$ cat src/rtl/load_hazard_scoreboard.sv
// Issue-stage load-use/WAW scoreboard for the 4-slot VLIW bundle.
// Per-register countdowns track in-flight load destinations until their data is forwardable.
module load_hazard_scoreboard #(
  parameter int unsigned LOAD_LATENCY = 3,
  parameter int unsigned CNT_W        = 4
) (
  input  logic        clk,
  input  logic        rst_n,
  input  logic        issue_valid,
  input  logic        ext_stall,
  input  logic [4:0]  ixu1_rs1,
  input  logic [4:0]  ixu1_rs2,
  input  logic [4:0]  ixu2_rs1,
  input  logic [4:0]  ixu2_rs2,
  input  logic [4:0]  lsu_rs1,
  input  logic [4:0]  lsu_rs2,
  input  logic [4:0]  branch_rs1,
  input  logic [4:0]  branch_rs2,
  input  logic [4:0]  ixu1_rd,
  input  logic [4:0]  ixu2_rd,
  input  logic [4:0]  lsu_rd,
  input  logic        ixu1_nop,
  input  logic        ixu2_nop,
  input  logic        lsu_nop,
  input  logic        branch_nop,
  input  logic        lsu_is_load,
  output logic        stall,
  output logic        issue_fire,
  output logic [31:0] busy_mask,
  output logic [31:0] stall_cycles
);

  localparam logic [CNT_W-1:0] LoadInit = CNT_W'(LOAD_LATENCY - 1);

  logic [CNT_W-1:0] cnt_q [32];
  logic [CNT_W-1:0] cnt_d [32];
  logic [31:0]      busy;
  logic [31:0]      stall_cycles_q;
  logic             hz;
  logic             set_load;

  always_comb begin
    busy = '0;
    for (int r = 1; r < 32; r++) begin
      busy[r] = (cnt_q[r] != '0);
    end
  end

  // Sources and live destinations of every non-nop slot must be idle.
  always_comb begin
    hz = 1'b0;
    if (!ixu1_nop) begin
      hz = hz | busy[ixu1_rs1] | busy[ixu1_rs2] | ((ixu1_rd != 5'd0) & busy[ixu1_rd]);
    end
    if (!ixu2_nop) begin
      hz = hz | busy[ixu2_rs1] | busy[ixu2_rs2] | ((ixu2_rd != 5'd0) & busy[ixu2_rd]);
    end
    if (!lsu_nop) begin
      hz = hz | busy[lsu_rs1] | busy[lsu_rs2] | ((lsu_rd != 5'd0) & busy[lsu_rd]);
    end
    if (!branch_nop) begin
      hz = hz | busy[branch_rs1] | busy[branch_rs2];
    end
  end

  always_comb begin
    stall      = rst_n & issue_valid & hz;
    issue_fire = rst_n & issue_valid & ~hz & ~ext_stall;
  end

  assign set_load = issue_fire & lsu_is_load & ~lsu_nop & (lsu_rd != 5'd0);

  // Set wins over decrement; everything holds under ext_stall.
  always_comb begin
    for (int r = 0; r < 32; r++) begin
      cnt_d[r] = cnt_q[r];
      if (!ext_stall && cnt_q[r] != '0) begin
        cnt_d[r] = cnt_q[r] - CNT_W'(1);
      end
      if (set_load && lsu_rd == 5'(r)) begin
        cnt_d[r] = LoadInit;
      end
    end
    cnt_d[0] = '0;
  end

  always_ff @(posedge clk) begin
    if (!rst_n) begin
      for (int r = 0; r < 32; r++) begin
        cnt_q[r] <= '0;
      end
      stall_cycles_q <= '0;
    end else begin
      for (int r = 0; r < 32; r++) begin
        cnt_q[r] <= cnt_d[r];
      end
      if (stall && stall_cycles_q != 32'hFFFF_FFFF) begin
        stall_cycles_q <= stall_cycles_q + 32'd1;
      end
    end
  end

  assign busy_mask    = busy;
  assign stall_cycles = stall_cycles_q;

endmodule
$ cat config.mk
export PLATFORM = ihp-sg13g2
export DESIGN_NAME = load_hazard_scoreboard
export DESIGN_NICKNAME = d
export VERILOG_FILES = /design/src/rtl/load_hazard_scoreboard.sv
export SDC_FILE = /design/constraint.sdc
export NUM_CORES = 1
export LEC_CHECK = 0
export ABC_AREA = 1
export BUFFER_PORTS_ARGS = -buffer_cell sg13g2_buf_2
export CELL_PAD_IN_SITES_DETAIL_PLACEMENT = 1
export CELL_PAD_IN_SITES_GLOBAL_PLACEMENT = 1
export CORE_AREA = 18 18 242 245
export DETAILED_ROUTE_END_ITERATION = 12
export DIE_AREA = 0 0 260 263
export GPL_ROUTABILITY_DRIVEN = 0
export PLACE_DENSITY_LB_ADDON = 0.15
export SYNTH_ARGS = -nofsm -noshare
export SYNTH_HDL_FRONTEND = slang
export SYNTH_SLANG_ARGS = --single-unit
$ cat constraint.sdc
create_clock -name clk -period 2.5 [get_ports clk]
set_input_delay 0.25 -clock clk [delete_from_list [all_inputs] [get_ports clk]]
set_output_delay 0.25 -clock clk [all_outputs]
set_load 0.02 [all_outputs]
==> results of run 1 <==
-- what timing repair did --
item	in CTS	in global routing
setup endpoints to repair	111	127
hold buffers	0	0
gates resized for setup	37	109
endpoints found under the hold margin	0	0
setup buffers	5	67
pin swaps	3	28
-- worst max-delay path by stage --
stage	cells after the start	endpoint	start	slack (ns)
5_1_grt	27	stall_cycles[13]$_SDFFE_PN0P_	stall_cycles[1]$_SDFFE_PN0P_	-0.36
6_report	27	stall_cycles[13]$_SDFFE_PN0P_	stall_cycles[1]$_SDFFE_PN0P_	-0.16
2_1_floorplan	20	stall_cycles[8]$_SDFFE_PN0P_	stall_cycles[0]$_SDFFE_PN0P_	0.41
3_5_place_dp	19	cnt_q[0][13]$_SDFFE_PN0P_	cnt_q[0][5]$_SDFFE_PN0P_	-0.18
4_1_cts	20	issue_fire	cnt_q[0][116]$_SDFFE_PP0P_	-0.01
3_3_place_gp	21	cnt_q[0][69]$_SDFFE_PN0P_	cnt_q[0][5]$_SDFFE_PN0P_	-0.07
-- stage by stage --
| stage | cell area [um2] | power, mW |
|---|---|---|
| final | 28100 | 13.8 |
| after floorplan | 23900 | 7.50 |
| after detailed placement | 25400 | 10.2 |
| after CTS | 27100 | 13.2 |
| after global routing | 28100 | 14.5 |
| after global placement | 25400 | 10.0 |
-- cells by family (layout without fill, tap and decap cells) --
family                 after synthesis  count (layout)  synth area share, %
other                                2             157               0.0637
buffers and inverters              295             617                 9.61
AO/OA/AOI/OAI                      121             121                 5.03
AND/OR/NAND/NOR                   1388            1388                 49.0
XOR/XNOR                            43              43                 2.74
flip-flops                         156             156                 33.5
-- layout make-up --
cell class	count	area (um2)	share of cell area, %
multi-input combinational	1552	13100	46.7
tie	157	1140	4.05
inverter	174	1050	3.74
clock inverter	4	21.8	0.0774
clock buffer	49	1500	5.35
sequential	156	7660	27.3
timing repair buffer	390	3600	12.8
-- state kept, by name (all words and copies together), names as in the netlist --
| signal | cells |
|---|---|
| cnt_q | 124 |
| stall_cycles | 32 |
-- power groups by stage --
stage | clock network [mW] | logic (mW) | registers, mW
floorplan | 0 | 3.23 | 4.27
global placement | 0 | 5.69 | 4.31
detailed placement | 0 | 5.84 | 4.34
CTS | 2.86 | 6.02 | 4.32
global route | 2.98 | 7.12 | 4.38
finish | 2.85 | 6.59 | 4.35
-- routing by layer --
layer   vias up  track usage [%]
Metal3      633             20.1
Metal5        -                0
Metal2     6868             33.6
Metal4       12            0.928
Metal1     7255                -
-- layout by cell type, fill, tap and decap left out, drive strengths merged --
cell      n
and2      3
nor2    277
nand3   224
xor2      3
tiehi   156
a21oi   101
xnor2    40
nor3    107
o21ai    14
nand2   613
nand3b    3
or2      30
tielo     1
buf     439
nand4    36
nand2b   39
dfrbpq  156
nor2b    56
inv     178
a22oi     6
-- critical path, stage by stage (launching register included) --
cell and delay, ns:
dfrbpq_1 0.20, nand2_2 0.08, nor2b_2 0.09, nand2_2 0.11, nor2b_2 0.08, nand4_1 0.17, nor3_2 0.19, buf_1 0.12
buf_1 0.08, buf_1 0.09, buf_1 0.08, buf_1 0.08, buf_1 0.07, buf_1 0.06, buf_1 0.06, buf_1 0.06
buf_1 0.07, buf_1 0.07, buf_1 0.07, buf_1 0.07, buf_1 0.09, buf_1 0.09, buf_1 0.08, buf_1 0.08
buf_1 0.08, buf_1 0.08, a21oi_1 0.08, nor2_1 0.06
==> summary.md, run 1 <==
| Metric | Value |
|---|---|
| Post-layout min period | 2.66 ns |
| CTS tree | built |
| Hpwl dp | ~55000 um |
| Distinct cells, synth | 31 |
| Sink Count | 156 |
| Worst flop-to-flop path endpoint | stall_cycles[13]$_SDFFE_PN0P_ |
| Layout Cells excl Fill | around 2500 |
| LEAKAGE | approximately 1200 nW |
| I/O Pins | 130 |
| Top-area cell type share of the netlist area | 33.5% |
| NumNets Final | approximately 2500 |
| Critical path peak fanout | 3 |
| Sequential element share of the synthesized area | 33.5% |
| Vias per inst | ~6.0 |
| Metal3 WL post-DR | a little over 30000 um |
| Gr ovfl total | 0 |
| Worst setup EP type | flip-flop |
| Root buf cell | buf_8 |
| Max-Cap Viols | 0 |
| Skew-Pair Late Insertion Delay | 0.39 ns |
| Synth Area per Inst | approximately 11 um2 |
| Drt drc | 0 |
| CORE AREA | about 0.05 mm2 |
| Clock group share of total power | between 20% and 30% |
| Post-route clock period utilization | 106% |
| Worst-Margin Slew | 0.363 ns |
| Worst Path Arrival | a little under 3 ns |
| Max Clock Freq | 0.376 GHz |
| Pin count of the biggest net entering global routing | 17 |
| Hold Vio Cnt, Final | 0 |
| Worst slack, placed | -0.178 ns |
| Critical Path RT | about 2.8 ns |
| Fin. max-slew vios | 0 |
| Initial antenna violation count | 0 |
| WL final | around 73000 um |
| Setup TNS | -0.159 ns |
| Clk pin slew, worst setup/hold paths | 0.03 ns |
| Tap cell count | 0 |
| Max VDD drop | just under 0.04 V |
| DIE AREA | between 0.06 and 0.07 mm2 |
| Switching Share | between 40% and 50% |
| Count leader, synth | nand2_1 |
| Gate power share | 47.8% |
| Main synth FF type | dfrbpq_1 |
| Flop pwr share | 31.5% |
| Synth warn | 1 |
| Min Hold Slack | approximately 0.10 ns |
| First-pass GRT wire length | 104000 um |
| Hold path cells | 3 |
| Final core utilization | ~56% |
| Worst Reg2Reg Path Length in Cells | 27 |
| Port bufs | around 130 |
| Initial Util | a little under half |
| Sw Pwr | approximately 5.5 mW |
| Worst Clk Skew | 0.0275 ns |
| Ranking of synthesized cells by area | dfrbpq_1 34%, nand2_1 19%, nand3_1 8.9% |
| Area Overhead vs Synth | 23.4% |
| Die W | 260 um |
| Pint | roughly 8 mW |
| Vias in the first global route | 14300 |
| Worst hold path type | primary input to flip-flop |
| Pwr per Cell Area | ~490 mW/mm2 |
| Row cnt | slightly below 60 |
| Hold path start | rst_n |
| Final setup margin | -0.159 ns |
| DRT Metal2 WL | 36900 um |
| Pre-antenna DRT Iters | 5 |
| DR vias | ~15000 |
| WL/cell | 29.4 um |
| Metal4 WL | 5760 um |
| Relative slew margins | 85.5% |
| Inst Count DP | approximately 2400 |
| Cts bufs inserted | approximately 50 |
| Crit path kind | flip-flop to flip-flop |
| Reg-to-reg slack, setup | -0.16 ns |
| Bufs on Longest Clock Path | 3 |
| ANT nets after route | 0 |
| Status | finished with violations |
| Ant. Diodes | 0 |
| # setup viols final | 1 |
| # H-tree levels | 5 |
| Dominant cell type by area after synthesis | dfrbpq_1 |
| Synth Instances | roughly 2000 |
| DR iter-0 viols | just under 1000 |
| Max Used Layer | Metal5 |
| Failing checks | max-fanout violations, negative setup slack |
| Max-fanout violation count | 1 |
| Hold path endpoint | stall_cycles[23]$_SDFFE_PN0P_ |
| Setup crit start kind | flip-flop |
| Share of layout cells above drive strength 1 | roughly 15% |
| Tot GR Track Use | between 10% and 20% |
| RSZ-0062 raised after global routing | true |
| Die height | 263 um |
| Register bit total from synthesis | about 160 |
| Top cells by count, synth | 606 x nand2_1, 271 x nor2_1, 224 x nand3_1 |
| Post-Syn Area | about 0.023 mm2 |
| Reg2Reg Launch Point | stall_cycles[1]$_SDFFE_PN0P_ |
| Fillcell total | 3919 |
Note: power is estimated with default switching activity, not from simulation.
==> run 2, diff against run 1 <==
--- a/config.mk
+++ b/config.mk
@@ -14,6 +14,7 @@
 export DIE_AREA = 0 0 260 263
 export GPL_ROUTABILITY_DRIVEN = 0
 export PLACE_DENSITY_LB_ADDON = 0.15
+export SETUP_SLACK_MARGIN = 0.1
 export SYNTH_ARGS = -nofsm -noshare
 export SYNTH_HDL_FRONTEND = slang
 export SYNTH_SLANG_ARGS = --single-unit
==> run 2 against run 1 <==
Net effect: the flow finishes with violations (max-fanout violations); clock-buffer cell count stayed put; via count increased by 0.60%; power increased by 1.3%; wire length is 0.80% lower; combinational power rose by 3%; worst setup slack better by 0.26 ns; largest power group unchanged.
==> summary.md, run 2 (synthesized netlist as in run 1, its figures left out) <==
| Metric | Value |
|---|---|
| Skew-Pair Late Insertion Delay | between 0.3 and 0.4 ns |
| First-pass GRT wire length | 105000 um |
| Die height | between 200 and 300 um |
| Worst Reg2Reg Path Length in Cells | 22 |
| Pin count of the biggest net entering global routing | 17 |
| Max-Cap Viols | 0 |
| Hold path start | rst_n |
| Bufs on Longest Clock Path | 3 |
| Share of layout cells above drive strength 1 | between 15 and 20% |
| Setup TNS | 0 ns |
| CTS tree | built |
| Crit-path cells | nor2_1 > buf_1 > nand3_1 > nand3_1 > nand2_1 > nand2_1 > nand2_1 > nand2b_1 > nor2_2 > nor2_2 > nand3_1 > nand2_2 > nand2_2 > buf_1 > nor2_2 > nor3_2 > buf_8 > buf_4 |
| Critical Path RT | around 2.3 ns |
| Hold Vio Cnt, Final | 0 |
| Sink Count | approximately 160 |
| Worst slack, placed | -0.178 ns |
| DR iter-0 viols | around 990 |
| Failing checks | max-fanout violations |
| Final setup margin | between 0.1 and 0.15 ns |
| Biggest register | cnt_q |
| PnR Total Power | 14.0 mW |
| ANT nets after route | 0 |
| Drt drc | 0 |
| Max VDD drop | around 0.039 V |
| Max Clock Freq | 0.417 GHz |
| # setup viols final | 0 |
| Worst-Margin Slew | around 0.38 ns |
| Max-fanout violation count | 1 |
| Gr ovfl total | 0 |
| Final core utilization | ~57% |
| Hpwl dp | ~55000 um |
| Slowest cell delay on critical path | around 0.21 ns |
| Fin. max-slew vios | 0 |
| Die W | between 200 and 300 um |
| Hold path endpoint | stall_cycles[23]$_SDFFE_PN0P_ |
| Worst Clk Skew | 0.0268 ns |
| Reg2Reg Launch Point | cnt_q[0][44]$_SDFFE_PP0P_ |
| Post-layout min period | 2.40 ns |
| Status | finished with violations |
| Post-route clock period utilization | 95.8% |
| LEAKAGE | 1190 nW |
| Relative slew margins | between 80% and 90% |
| Most common cell after layout, fill and taps aside | nand2_1 |
| Ant. Diodes | 0 |
| Fillcell total | between 3000 and 4000 |
| Vias in the first global route | 14500 |
| Initial Util | 45.7% |
| NumNets Final | around 2500 |
| Slowest-stage cell, CP | buf_1 |
| Critical path peak fanout | 6 |
| Placement-stage cell area | about 0.025 mm2 |
| CORE AREA | about 0.050 mm2 |
| Area Overhead vs Synth | 24.9% |
| Pwr per Cell Area | a little under 500 mW/mm2 |
| Port bufs | around 130 |
| Row cnt | 59 |
| Fin area | 0.0285 mm2 |
| Most frequent cells in the layout | 562 x nand2_1, 225 x nor2_1, 224 x nand3_1, 181 x buf_1, 165 x buf_2 |
| RSZ-0062 raised after global routing | true |
| Vias per inst | between 5 and 6 |
| Worst Path Arrival | between 2 and 2.5 ns |
| Setup crit start kind | flip-flop |
| Worst hold path type | primary input to flip-flop |
| DR vias | about 15000 |
| Hold path cells | 3 |
| WL final | ~72000 um |
| Clk pin slew, worst setup/hold paths | ~0.030 ns |
| DIE AREA | 0.0684 mm2 |
| Worst setup EP type | output pin |
| Crit path kind | flip-flop to output pin |
| Largest register FFs | ~120 |
| WL/cell | between 20 and 30 um |
| Root buf cell | buf_8 |
| Pre-antenna DRT Iters | 5 |
| Cts bufs inserted | 49 |
| Reg-to-reg slack, setup | between 0.1 and 0.15 ns |
| Initial antenna violation count | 0 |
| # H-tree levels | 5 |
| Tot GR Track Use | 13.4% |
| Tap cell count | 0 |
| Worst flop-to-flop path endpoint | cnt_q[0][121]$_SDFFE_PN0P_ |
| I/O Pins | 130 |
-- run 2: cell types whose count changed in the layout (fill, tap and decap cells not counted), moves of 7 or more --
cell,change
dfrbpq_1,-7
nor2_2,+20
dfrbpq_2,+7
nor2_1,-20
nand2_2,+21
nand2_1,-21
buf_1,-8
-- run 2: per-stage QoR --
| stage | cells | hold WS (ns) |
|---|---|---|
| after floorplan | 2160 | 0.262 |
| final | 2484 | 0.108 |
| after global routing | 2484 | 0.0898 |
| after global placement | 2357 | 0.272 |
| after detailed placement | 2357 | 0.274 |
| after CTS | 2435 | 0.0749 |
-- run 2: routing by layer --
metal | routed length, um | track usage, % | vias to the layer above
Metal1 | - | - | 7268
Metal4 | 5430 | 1.14 | 20
Metal2 | 36500 | 33.8 | 6941
Metal5 | 253 | 0 | -
Metal3 | 30300 | 20.3 | 627
-- run 2: cell type report --
class	count	area (um2)	share of cell area, %
clock inverters	4	21.8	0.0765
clock buffers	49	1500	5.28
repair buffers	392	3740	13.1
multi-input cells	1552	13300	46.8
tie cells	157	1140	4.00
inverters	174	1060	3.73
flip-flops and latches	156	7670	27.0
-- run 2: worst max path at each step --
stage	start	depth (start not counted)	slack [ns]	to
floorplan	stall_cycles[0]$_SDFFE_PN0P_	20	0.41	stall_cycles[8]$_SDFFE_PN0P_
global placement	cnt_q[0][5]$_SDFFE_PN0P_	21	-0.07	cnt_q[0][69]$_SDFFE_PN0P_
detailed placement	cnt_q[0][5]$_SDFFE_PN0P_	19	-0.18	cnt_q[0][13]$_SDFFE_PN0P_
CTS	cnt_q[0][52]$_SDFFE_PP0P_	19	0.07	issue_fire
global route	cnt_q[0][26]$_SDFFE_PP0P_	18	-0.04	issue_fire
finish	cnt_q[0][44]$_SDFFE_PP0P_	18	0.10	stall
-- run 2: timing repair --
item,CTS,global route
setup buffers,25,49
endpoints found under the hold margin,0,0
pin swaps,15,54
gates resized for setup,96,125
setup endpoints to repair,151,142
hold buffers,0,0
cloned,0,0
-- run 2: where the power goes --
| group | internal (mW) | total (mW) | switching [mW] |
|---|---|---|---|
| clock network | 1.90 | 2.84 | 0.937 |
| registers | 4.09 | 4.36 | 0.267 |
| logic | 2.38 | 6.76 | 4.38 |
| total | 8.37 | 14.0 | 5.58 |
-- run 2: worst max-delay path: cells and delay by family, from the launching register on --
kind	cells	cell delay (ns)
AND/OR/NAND/NOR	14	1.10
buffers and inverters	4	0.48
flip-flops	1	0.19
